===== src/rtl/bcd_to_binary_converter.sv =====
`default_nettype none
// ============================================================================
// Module      : bcd_to_binary_converter
// Description : Sequential packed-BCD to unsigned binary converter using
//               reverse double-dabble: one right shift plus a subtract-3
//               correction of every BCD field per clock, OUT_W iterations.
// Ports       :
//   clk      in   system clock, rising edge
//   reset    in   synchronous active-high reset
//   start    in   conversion request, sampled only while idle
//   bcd_in   in   packed BCD, digit 0 (units) in bits [3:0]
//   busy     out  high while a conversion is running
//   done     out  one-cycle pulse when bin_out / err are updated
//   err      out  set with done when an input digit was > 9
//   bin_out  out  converted binary value, held until next good conversion
// Revision    : 1.0  initial release
// ============================================================================
module bcd_to_binary_converter #(
   parameter int DIGITS = 4,
   parameter int OUT_W  = 14
) (
   input  logic                  clk,
   input  logic                  reset,
   input  logic                  start,
   input  logic [4*DIGITS-1:0]   bcd_in,
   output logic                  busy,
   output logic                  done,
   output logic                  err,
   output logic [OUT_W-1:0]      bin_out
);

   localparam int c_BCD_W  = 4 * DIGITS;
   localparam int c_WORK_W = c_BCD_W + OUT_W;
   localparam int c_CNT_W  = $clog2(OUT_W + 1);
   localparam logic [c_CNT_W-1:0] c_COUNT_INIT = c_CNT_W'(OUT_W);
   localparam logic [c_CNT_W-1:0] c_COUNT_LAST = c_CNT_W'(1);

   typedef enum logic [1:0] {
      S_IDLE = 2'd0,
      S_CONV = 2'd1,
      S_FIN  = 2'd2
   } state_t;

   state_t                r_state;
   logic [c_WORK_W-1:0]   r_work;
   logic [c_CNT_W-1:0]    r_count;
   logic                  r_busy;
   logic                  r_done;
   logic                  r_err;
   logic [OUT_W-1:0]      r_bin;

   state_t                w_state_nx;
   logic [c_WORK_W-1:0]   w_work_nx;
   logic [c_CNT_W-1:0]    w_count_nx;
   logic                  w_busy_nx;
   logic                  w_done_nx;
   logic                  w_err_nx;
   logic [OUT_W-1:0]      w_bin_nx;

   logic [c_WORK_W-1:0]   w_shifted;
   logic [c_WORK_W-1:0]   w_corrected;
   logic [DIGITS-1:0]     w_digit_bad;
   logic                  w_any_bad;

   // One iteration: the BCD field and the binary field shift right together,
   // so the LSB of each decimal digit moves into the binary accumulator.
   assign w_shifted = r_work >> 1;
   assign w_corrected[OUT_W-1:0] = w_shifted[OUT_W-1:0];

   // A digit that reads >= 8 after the shift received a borrowed "ten" from
   // the digit above worth 8 instead of 5; subtracting 3 restores it. The
   // field can only hold 8..12 here, so the subtraction never underflows.
   generate
      for (genvar k = 0; k < DIGITS; k++) begin : g_digit
         logic [3:0] w_field;
         assign w_field = w_shifted[OUT_W + 4*k +: 4];
         assign w_corrected[OUT_W + 4*k +: 4] =
            (w_field >= 4'd8) ? (w_field - 4'd3) : w_field;
         assign w_digit_bad[k] = (bcd_in[4*k +: 4] > 4'd9);
      end
   endgenerate

   assign w_any_bad = |w_digit_bad;

   // State and datapath registers
   always_ff @(posedge clk) begin
      if (reset) begin
         r_state <= S_IDLE;
         r_work  <= '0;
         r_count <= '0;
         r_busy  <= 1'b0;
         r_done  <= 1'b0;
         r_err   <= 1'b0;
         r_bin   <= '0;
      end else begin
         r_state <= w_state_nx;
         r_work  <= w_work_nx;
         r_count <= w_count_nx;
         r_busy  <= w_busy_nx;
         r_done  <= w_done_nx;
         r_err   <= w_err_nx;
         r_bin   <= w_bin_nx;
      end
   end

   // Next-state and next-output logic
   always_comb begin
      w_state_nx = r_state;
      w_work_nx  = r_work;
      w_count_nx = r_count;
      w_busy_nx  = r_busy;
      w_done_nx  = 1'b0;
      w_err_nx   = r_err;
      w_bin_nx   = r_bin;

      case (r_state)
         S_IDLE: begin
            if (start) begin
               if (w_any_bad) begin
                  // Rejected request: report through done/err, keep result.
                  w_err_nx  = 1'b1;
                  w_done_nx = 1'b1;
               end else begin
                  w_work_nx  = {bcd_in, {OUT_W{1'b0}}};
                  w_count_nx = c_COUNT_INIT;
                  w_err_nx   = 1'b0;
                  w_busy_nx  = 1'b1;
                  w_state_nx = S_CONV;
               end
            end
         end

         S_CONV: begin
            w_work_nx  = w_corrected;
            w_count_nx = r_count - c_COUNT_LAST;
            if (r_count == c_COUNT_LAST) begin
               w_bin_nx   = w_corrected[OUT_W-1:0];
               w_done_nx  = 1'b1;
               w_busy_nx  = 1'b0;
               w_state_nx = S_FIN;
            end
         end

         S_FIN: begin
            w_state_nx = S_IDLE;
         end

         default: begin
            w_state_nx = S_IDLE;
         end
      endcase
   end

   assign busy    = r_busy;
   assign done    = r_done;
   assign err     = r_err;
   assign bin_out = r_bin;

endmodule
`default_nettype wire


===== config.mk =====
export PLATFORM = ihp-sg13g2
export DESIGN_NAME = bcd_to_binary_converter
export DESIGN_NICKNAME = d
export VERILOG_FILES = /design/src/rtl/bcd_to_binary_converter.sv
export SDC_FILE = /design/constraint.sdc
export NUM_CORES = 1
export LEC_CHECK = 0
export ABC_AREA = 1
export BUFFER_PORTS_ARGS = -buffer_cell sg13g2_buf_4
export CORE_ASPECT_RATIO = 1.5
export CORE_UTILIZATION = 30
export CTS_BUF_LIST = sg13g2_buf_16
export DETAILED_ROUTE_END_ITERATION = 8
export GPL_TIMING_DRIVEN = 1
export SLEW_MARGIN = 20
export SYNTH_ARGS = -nofsm -noshare
export SYNTH_HDL_FRONTEND = slang
export SYNTH_SLANG_ARGS = --single-unit

===== constraint.sdc =====
create_clock -name clk -period 2.2 [get_ports clk]
set_input_delay 0.44 -clock clk [delete_from_list [all_inputs] [get_ports clk]]
set_output_delay 0.44 -clock clk [all_outputs]
set_load 0.005 [all_outputs]

* Word level (Yosys, flattened, before mapping) *
Cells that the tools add are included.

storage, ports and cells
  RAM bits = 0
  memory bits (read-only) = 0
  output and inout bits = 17
  bits in latches = 0
  memories = 0
  register bits after elaboration = 53
  word-level logic and storage cells = 55

cells by class
  reduce and logical (&&, ||, !) cells = 8
  divide/modulo/power cells = 0
  $add $sub $neg = 5
  equal/unequal tests = 5
  bitwise operators = 0
  order comparisons = 8
  shifts and indexed selects = 0
  $mul = 0
  muxes and demuxes = 22

operators by type and width
  kind                                                                                  count
  30-bit 2-to-1 mux                                                                     2
  30-bit one-hot mux with 2 select lines                                                1
  4-bit 2-to-1 mux                                                                      6
  4-bit > comparator (second input constant)                                            4
  4-bit greater-or-equal comparator (second input constant)                             3
  4-bit by 2-bit subtractor with 4-bit output (second input constant)                   3
  4-bit one-hot mux with 2 select lines                                                 1
  1-bit 2-to-1 mux                                                                      6
  2-bit 2-to-1 mux                                                                      3
  2-bit != test (second input constant)                                                 3
  3-bit AND reduction                                                                   2
  4-bit by 1-bit equality test with 1-bit output (second input constant)                1
  3-bit by 4-bit greater-or-equal comparator with 1-bit output (second input constant)  1
  1-bit one-hot mux with 2 select lines                                                 2
  2-bit one-hot mux with 2 select lines                                                 1
  2-bit AND reduction                                                                   2
  4-bit AND reduction                                                                   1
  4-bit OR reduction                                                                    1
  3-bit by 2-bit subtractor with 4-bit output (second input constant)                   1
  4-bit by 1-bit subtractor with 4-bit output (second input constant)                   1
  2-bit by 1-bit equality test with 1-bit output (second input constant)                1
  2-bit logical NOT                                                                     1
  2-bit nonzero test                                                                    1

* Logic depth before layout (Yosys ltp) *
Gate-level depths: netlist (run 1).

  depth after elaboration = 5
  gate-level depth with buffers = 9
  gate-level depth less buffers = 8

* Least setup slack after synthesis (run 1) *
OpenSTA, ideal clock, no wires.

  kind = input to register
  start = input port bcd_in[1]
  end = register r_work[15]
  stages on the path = 9
  slack = 1.072 ns
  buffers on the path = 2
  arrival time = 1.010 ns
  cell sequence = nor2_2 nor2b_2 nor2_2 nand3_1 buf_2 nand2_2 buf_8 nand2_2 nor2b_1

between the ends
  longest elaborated chain between the ends = 4
  elaborated cells on any way between the ends = 7

ends and longest elaborated chain
  what                           line  source
  from (decl)                    25    input logic [4*DIGITS-1:0] bcd_in,
  4-bit > comparator             79    assign w_digit_bad[k] = (bcd_in[4*k +: 4] > 4'd9);
  4-bit OR reduction             83    assign w_any_bad = |w_digit_bad;
  2-bit != test (no line)        --
  3-bit AND reduction (no line)  --
  to (signal assigned)           97    r_work <= w_work_nx;
  to (decl)                      45    logic [c_WORK_W-1:0] r_work;

Several ways; a longest one is shown, not always the timed one. The select of a mux whose other input is x is not followed.
A chain may end at the register's enable or synchronous reset.

* Worst setup path after layout (run 1) *
  start = input port bcd_in[1]
  end = register r_work[17]

between the ends
  longest elaborated chain between the ends = 4

ends and longest elaborated chain
  what                           line
  4-bit > comparator             79
  4-bit OR reduction             83
  2-bit != test (no line)        --
  3-bit AND reduction (no line)  --

Every way passes these cells.

==> results of run 1 <==
==> layer usage <==
layer	vias to the layer above	GRT usage [%]	routed length, µm	part of all wire, %
Metal1	1292	-	-	-
Metal2	1024	13.7	5490	61
Metal3	43	6.32	3220	36
Metal4	5	0	200	2.2
Metal5	-	0	29	0.32
==> cells in the final DEF (no fill, tap or decap), drive strengths merged <==
master,instances
a21o,1
a21oi,33
a22oi,9
buf,74
dfrbpq,52
inv,41
nand2,68
nand2b,4
nand3,44
nand3b,1
nor2,24
nor2b,19
nor4,1
o21ai,18
tiehi,52
xnor2,3
xor2,1
==> registers in the layout, summed over array words and instances (netlist names) <==
register,flops
r_count,4
r_state,2
bin_out,14
err,1
busy,1
r_work,29
done,1
==> power breakdown <==
part           switching (mW)  internal, mW
registers              0.0164          1.33
logic                   0.101        0.0743
clock network           0.273         0.600
==> worst max path at each step <==
stage | endpoint | startpoint | depth (start not counted)
after floorplan | r_work[15] | bcd_in[1] | 9
after global placement | r_work[16] | bcd_in[1] | 10
after global routing | r_work[17] | bcd_in[13] | 10
after detailed placement | r_work[17] | bcd_in[1] | 10
after CTS | r_work[17] | bcd_in[1] | 10
final | r_work[17] | bcd_in[1] | 10
==> synth_stat cells (3+ instances only) <==
library cell / instances / area share, %
a21oi_1: 33 / 5.9
a22oi_1: 9 / 1.9
buf_1: 7 / 1.0
buf_2: 9 / 1.6
buf_4: 3 / 0.86
buf_8: 3 / 1.4
dfrbpq_1: 52 / 51
inv_1: 35 / 3.8
nand2_1: 51 / 7.3
nand2_2: 17 / 3.7
nand2b_1: 4 / 0.72
nand3_1: 44 / 7.9
nor2_1: 19 / 2.7
nor2_2: 5 / 1.1
nor2b_1: 16 / 2.9
nor2b_2: 3 / 0.76
o21ai_1: 18 / 3.2
xnor2_1: 3 / 0.86
==> final cells by class <==
cell class,count,area [µm²],area share (%)
Sequential cell,52,2550,40.3
Multi-Input combinational cell,226,2030,32.1
Timing Repair Buffer,65,726,11.5
Clock buffer,9,408,6.46
Tie cell,52,377,5.97
Inverter,37,209,3.30
Clock inverter,4,21.8,0.344
==> stage by stage <==
| step | utilization (%) | instance area (µm²) | worst slack, ns |
|---|---|---|---|
| 6_report | 38.8 | 6320 | 0.741 |
| 2_1_floorplan | - | 5410 | 1.07 |
| 3_3_place_gp | 36.2 | 5890 | 0.612 |
| 5_1_grt | 38.8 | 6320 | 0.643 |
| 3_5_place_dp | 36.2 | 5890 | 0.576 |
| 4_1_cts | 38.8 | 6320 | 0.751 |
==> worst register-to-register path, delay by kind of cell, from the launching register on <==
family,cells,stage delay [ns]
buffers and inverters,4,0.64
DFF,1,0.18
and+or+nand+nor,4,0.36
==> kinds of logic after synthesis <==
group                  synth area share [%]
buffers and inverters                  9.03
flip-flops                             50.5
AO/OA/AOI/OAI                          11.4
AND/OR/NAND/NOR                        27.8
XOR/XNOR                               1.15
other                                 0.144
==> impl_metrics.csv, run 1 <==
group,metric,value,unit
pwr,powerDensity,379,nW/µm²
finish,final_cells,445,
sta,maxSlewHeadroom,87.3,%
placement,place.gp.congestion,0.459,
cts,postCtsSetupRepairBufs,0,
critical_path,rr_worst_depth,8,
critical_path,cpLargestDelayFamily,"simple AND/OR/NAND/NOR gates",
sta,rsz0062_at_grt,"no",
logic_synthesis,yosys_warnings,1,
critical_path,cp.required,2.24,ns
critical_path,crit_fanout,8,
finish,fin_nets,462,
drt,first_pass_iters,4,
flow_run,drv_cap,0,
cts,cts_hold_buf,0,
grt,gr-total-overflow,0,
pwr,leakage,653,nW
die,core,16300,µm²
sta,fin_crit,1.46,ns
critical_path,slowest_delay,0.24,ns
drt,antenna_left,0,
sta,timing.setup.tns,0,ns
finish,area.growth.synth_to_final,25.4,%
critical_path,crit_buf_inv,3,
finish,fill_cells,1047,
hold_path,hold_path_class,"reg2reg",
cts,cts_resized,0,
cts,cts_tree,"done",
pwr,irDropWorstVdd,7.89,mV
logic_synthesis,synthCells,338,
critical_path,cp-start-kind,"primary input",
sta,period_share,66.3,%
cts,clock_path_buffers,2,
cts,htree_levels,3,
drt,detail_route.vias_per_cell,5.31,
critical_path,critPathArrivalTime,1.50,ns
finish,diodes,0,
grt,grt_pass1_vias,2392,
sta,skew,0.00170,ns
grt,grt_pass1_wl,14600,µm
hold_path,min-delay-start,"bin_out[11]",
grt,grt_util_all_layers,4.78,%
outcome,status,"finished, final reports clean",
sta,finalHoldViolCount,0,
sta,finalSetupViolations,0,
drt,vias,2364,
die,taps,0,
critical_path,slowest_stage,"nand3_1",
logic_synthesis,syn_area,5040,µm²
grt,antenna_found_initial,0,
die,initial_utilization,30.9,%
sta,slew_violations,0,
sta,drv_fanout,0,
die,die_y,194,µm
logic_synthesis,synth_cell_types,25,
die,die_w,141,µm
cts,cts_buffers,9,
placement,dp.final_hpwl,7190,µm
placement,dp_cells,432,
finish,drive_above_1_share,16.2,%
grt,grt_start_max_net_pins,9,
drt,wl,8940,µm
critical_path,r2r_end,"r_work[17]",
critical_path,r2r_setup_slack,0.90,ns
logic_synthesis,ys_ff_latch,52,
die,die_area,27300,µm²
critical_path,r2r-start,"r_state[1]",
pwr,power.total,2.39,mW
hold_path,hold_end,"bin_out[11]",
cts,clk_latency,0.16,ns
critical_path,crit_chain,"buf_4 > nor2_2 > nor2b_2 > nor2_2 > nand3_1 > buf_1 > buf_1 > nand3_1 > nand2_1 > nor2b_1",
die,rows,41,
logic_synthesis,syn_avg_cell_area,14.9,µm²
cts,cts_root_buf,"buf_16",
sta,timing.hold.ws,0.295,ns
drt,drt-initial-drc-count,181,
logic_synthesis,synth-main-ff-cell,"dfrbpq_1",
sta,fmaxAchievable,685,MHz
drt,drc,0,
drt,wire_per_inst,20.1,µm
cts,clock_sinks,52,
placement,port_buffers,35,
hold_path,holdPathStages,2,
critical_path,end_kind,"register",
die,io_pins,36,
sta,worst_pin_slew,0.318,ns
critical_path,critPathKind,"in2reg",
logic_synthesis,ys_seq_area_share,50.5,%
cts,clk_pin_slew,0.02,ns
Note: power is estimated with default switching activity, not from simulation.
==> run 2, diff against run 1 <==
- clock period: 2.2 -> 1.4 ns (I/O delays scaled with it)
==> run 2 against run 1 <==
  * Critical path depth stayed put
  * Routed wire length is 0.87% lower
  * Non-clock buffer count is 3 higher
  * First-iteration DRC count is 23% lower
  * Core utilization is 0.22 points higher
  * Critical path type unchanged
  * Largest cell class unchanged
==> impl_metrics.csv, run 2 (synthesis gave the netlist of run 1 again) <==
group,metric,value,unit
sta,rsz0062_at_grt,"no",
drt,wl_metal4,253,µm
pwr,p_comb_share,7.4,%
finish,fin_nets,465,
critical_path,r2r-start,"r_count[0]",
pwr,clock_power_share,36.5,%
critical_path,cp-start-kind,"primary input",
drt,first_pass_iters,4,
finish,area.growth.synth_to_final,26.1,%
finish,final_util,39.0,%
critical_path,critPathKind,"in2reg",
critical_path,crit_chain,"buf_4 > nor2_1 > nor2_1 > nor2_2 > nand3_1 > buf_1 > buf_1 > nand3_1 > nand2_1 > nor2b_1",
grt,gr-total-overflow,0,
finish,diodes,0,
die,initial_utilization,30.9,%
placement,placed_area,5930,µm²
drt,wire_per_inst,19.8,µm
cts,postCtsSetupRepairBufs,0,
flow_run,drv_cap,0,
placement,port_buffers,35,
die,taps,0,
hold_path,hold_path_class,"in2reg",
placement,place.gp.congestion,0.454,
critical_path,critPathLaunch,"bcd_in[13]",
cts,clk_pin_slew,0.02,ns
sta,finalHoldViolCount,0,
finish,final_cell_mix,"dfrbpq_1 (52), tiehi (52), nand2_1 (51)",
drt,drc,0,
drt,dr_wl_metal3,3250,µm
pwr,powerDensity,592,nW/µm²
sta,fmaxAchievable,902,MHz
critical_path,slowest_delay,0.16,ns
pwr,power_frac_seq,56.1,%
critical_path,cpLargestDelayFamily,"simple AND/OR/NAND/NOR gates",
finish,fin_area,6360,µm²
critical_path,end_kind,"register",
drt,antenna_left,0,
placement,dp.final_hpwl,7200,µm
pwr,switchingPower,0.613,mW
die,die_y,194,µm
outcome,status,"finished, final reports clean",
die,die_area,27300,µm²
cts,cts_hold_buf,0,
cts,cts_buffers,9,
sta,slew_violations,0,
hold_path,min-delay-start,"reset",
drt,wl,8860,µm
pwr,p_int,3.15,mW
die,die_w,141,µm
grt,antenna_found_initial,0,
critical_path,crit_fanout,8,
finish,drive_above_1_share,17.9,%
die,io_pins,36,
finish,fill_cells,1061,
die,rows,41,
critical_path,cp.required,1.44,ns
cts,cts_tree,"done",
grt,grt_start_max_net_pins,9,
sta,finalSetupViolations,0,
grt,grt_util_all_layers,4.64,%
pwr,power.total,3.76,mW
grt,grt_pass1_wl,14200,µm
drt,detail_route.vias_per_cell,5.14,
cts,clk_latency,0.16,ns
pwr,leakage,647,nW
sta,timing.hold.ws,0.257,ns
critical_path,slowest_stage,"buf_1",
drt,vias,2301,
sta,drv_fanout,0,
finish,top_register,"r_work",
sta,period_share,79.2,%
cts,cts_resized,0,
cts,clock_path_buffers,2,
cts,cts_root_buf,"buf_16",
cts,htree_levels,3,
sta,worst_pin_slew,0.189,ns
critical_path,crit_buf_inv,3,
die,core,16300,µm²
drt,wl_metal2,5360,µm
drt,drt-initial-drc-count,139,
sta,timing.setup.tns,0,ns
sta,fin_crit,1.11,ns
pwr,irDropWorstVdd,14.2,mV
sta,maxSlewHeadroom,92.5,%
pwr,sw_frac_of_total,16.3,%
drt,routed.top_layer,"Metal4",
grt,grt_pass1_vias,2360,
finish,largest_register_ffs,29,
critical_path,critPathArrivalTime,1.15,ns
sta,skew,0.00483,ns
cts,clock_sinks,52,
[run 2: final cells by class]
type | instances | area [µm²] | share of cell area (%)
Clock buffer | 9 | 408 | 6.42
Sequential cell | 52 | 2550 | 40.1
Multi-Input combinational cell | 226 | 2030 | 32.0
Inverter | 37 | 209 | 3.28
Tie cell | 52 | 377 | 5.94
Timing Repair Buffer | 68 | 762 | 12.0
Clock inverter | 4 | 21.8 | 0.342
[run 2: through the flow]
stage / instances / worst slack [ns]
floorplan: 389 / 0.432
global placement: 435 / 0.154
detailed placement: 435 / 0.125
CTS: 448 / 0.304
global route: 448 / 0.175
finish: 448 / 0.292
[run 2: layer usage]
layer   up-vias  global-route usage, %
Metal5        -                      0
Metal2      959                   13.4
Metal3       43                   6.03
Metal1     1299                      -
Metal4        0                      0
[run 2: path summary, 6_finish.rpt]
check / depth (start not counted) / slack [ns] / to
hold reg to reg: 2 / 0.30 / bin_out[9]
setup / recovery: 10 / 0.29 / r_work[14]
setup reg to reg: 5 / 0.32 / bin_out[8]
hold / removal: 2 / 0.26 / r_work[29]
[run 2: power groups by stage]
| stage | Combinational (mW) | Sequential, mW | Clock, mW |
|---|---|---|---|
| floorplan | 0.201 | 2.12 | 0 |
| global placement | 0.272 | 2.13 | 0 |
| detailed placement | 0.276 | 2.13 | 0 |
| CTS | 0.277 | 2.11 | 1.40 |
| global route | 0.313 | 2.12 | 1.45 |
| finish | 0.277 | 2.11 | 1.37 |
==> run 3, diff against run 2 <==
- clock period: 1.4 -> 0.97 ns (I/O delays scaled with it)
==> run 3 against run 2 <==
  * The flow now finishes with violations (negative setup slack)
  * Die area stayed put
  * Clock skew is 0.0010 ns lower
  * Clock power is 46% higher
  * Final cell count is 7.6% higher
  * Register-to-register slack worse by 0.32 ns
  * Largest power group unchanged
  * Core utilization is 3.6 points higher
  * Largest cell class unchanged
==> impl_metrics.csv, run 3 (synthesis gave the netlist of run 1 again) <==
group,metric,value,unit
outcome,status,"finished with violations",
outcome,violations,"negative setup slack",
critical_path,rr_worst_depth,6,
drt,wire_per_inst,19.5,µm
finish,final_cells,482,
placement,dp_cells,457,
cts,cts_tree,"done",
sta,maxSlewHeadroom,92.1,%
grt,grt_util_all_layers,4.83,%
critical_path,cp.required,1.02,ns
cts,htree_levels,3,
flow_run,drv_cap,0,
drt,drc,0,
cts,cts_buffers,9,
die,die_area,27300,µm²
cts,cts_root_buf,"buf_16",
die,die_y,194,µm
critical_path,critPathLaunch,"bcd_in[1]",
critical_path,crit_fanout,7,
die,core,16300,µm²
sta,layout_setup_ws,-0.0180,ns
grt,antenna_found_initial,0,
hold_path,hold_end,"r_state[0]",
placement,port_buffers,35,
drt,drt-initial-drc-count,89,
sta,worst_pin_slew,0.198,ns
grt,grt_start_max_net_pins,9,
die,initial_utilization,30.9,%
sta,skew,0.00381,ns
cts,clock_path_buffers,2,
critical_path,r2r_end,"bin_out[10]",
cts,clk_latency,0.16,ns
sta,drv_fanout,0,
drt,wl,9410,µm
critical_path,cp-start-kind,"primary input",
critical_path,end_kind,"register",
pwr,powerDensity,799,nW/µm²
finish,fill_cells,1029,
sta,fin_crit,0.988,ns
grt,grt_pass1_vias,2479,
die,io_pins,36,
sta,slew_violations,0,
finish,drive_above_1_share,26.8,%
die,die_w,141,µm
drt,vias,2451,
hold_path,hold_path_class,"in2reg",
finish,area.growth.synth_to_final,37.8,%
finish,final_util,42.7,%
finish,final_common_cell,"tiehi",
critical_path,critPathArrivalTime,1.04,ns
drt,detail_route.vias_per_cell,5.09,
die,taps,0,
placement,dp.final_hpwl,7230,µm
hold_path,min-delay-start,"reset",
hold_path,holdPathStages,2,
critical_path,critPathKind,"in2reg",
critical_path,r2r-start,"r_count[0]",
critical_path,r2r_setup_slack,0,ns
sta,finalHoldViolCount,0,
pwr,leakage,622,nW
cts,clk_pin_slew,0.02,ns
grt,grt_pass1_wl,14800,µm
drt,first_pass_iters,5,
placement,place.gp.congestion,0.462,
drt,antenna_left,0,
finish,top_register,"r_work",
cts,clock_sinks,52,
sta,period_share,102,%
finish,final_cell_mix,"tiehi (52), dfrbpq_1 (50), nand2_1 (46)",
sta,finalSetupViolations,10,
sta,rsz0062_at_grt,"yes",
sta,fmaxAchievable,1010,MHz
finish,fin_nets,499,
finish,largest_register_ffs,29,
finish,diodes,0,
cts,cts_hold_buf,0,
pwr,irDropWorstVdd,9.63,mV
grt,gr-total-overflow,0,
die,rows,41,
sta,timing.hold.ws,0.186,ns
run 3: power breakdown:
group	internal (mW)	switching (mW)
sequential	3.01	0.0342
clock	1.36	0.637
combinational	0.250	0.261
total	4.62	0.933
run 3: cell type report:
| type | count | area [µm²] | share of cell area (%) |
|---|---|---|---|
| inverter | 37 | 212 | 3.05 |
| tie | 52 | 377 | 5.43 |
| clock buffer | 9 | 408 | 5.87 |
| clock inverter | 4 | 21.8 | 0.313 |
| multi-input combinational | 226 | 2120 | 30.5 |
| sequential | 52 | 2550 | 36.7 |
| timing repair buffer | 102 | 1260 | 18.1 |
run 3: what timing repair did:
item                                    in CTS  in global routing
setup buffers                                4                 10
cloned                                       0                  0
endpoints found under the setup margin      15                 45
gates resized for setup                      1                 50
pin swaps                                    4                 17
run 3: worst max-delay path by stage:
stage / endpoint / cells past startpoint
after floorplan: r_work[17] / 9
after global placement: r_work[20] / 10
after detailed placement: r_work[19] / 10
after CTS: bin_out[7] / 5
after global routing: bin_out[3] / 6
final: r_work[27] / 11
run 3: critical path, cell delays in order:
cell and delay (ns):
buf_4 0.06, nor2_2 0.06, nor2b_2 0.05, nor2_2 0.06, nand3_1 0.19, nand2_2 0.10
buf_2 0.11, buf_8 0.09, nand2_2 0.05, nand2_2 0.04, nor2_2 0.03
run 3: per-stage QoR:
step | TNS, ns | power [mW] | setup WS (ns) | area, µm²
2_1_floorplan | 0 | 3.35 | 0.0881 | 5410
3_3_place_gp | -3.44 | 3.49 | -0.135 | 6160
3_5_place_dp | -4.36 | 3.50 | -0.157 | 6160
4_1_cts | -0.0194 | 5.52 | -0.00888 | 6620
5_1_grt | -1.74 | 5.73 | -0.100 | 6950
6_report | -0.0817 | 5.56 | -0.0180 | 6950
run 3: routing by layer:
layer	track usage [%]	vias up	wire, µm
Metal1	-	1373	-
Metal2	13.5	1029	5780
Metal3	6.57	49	3370
Metal4	0.137	0	266
Metal5	0	-	0
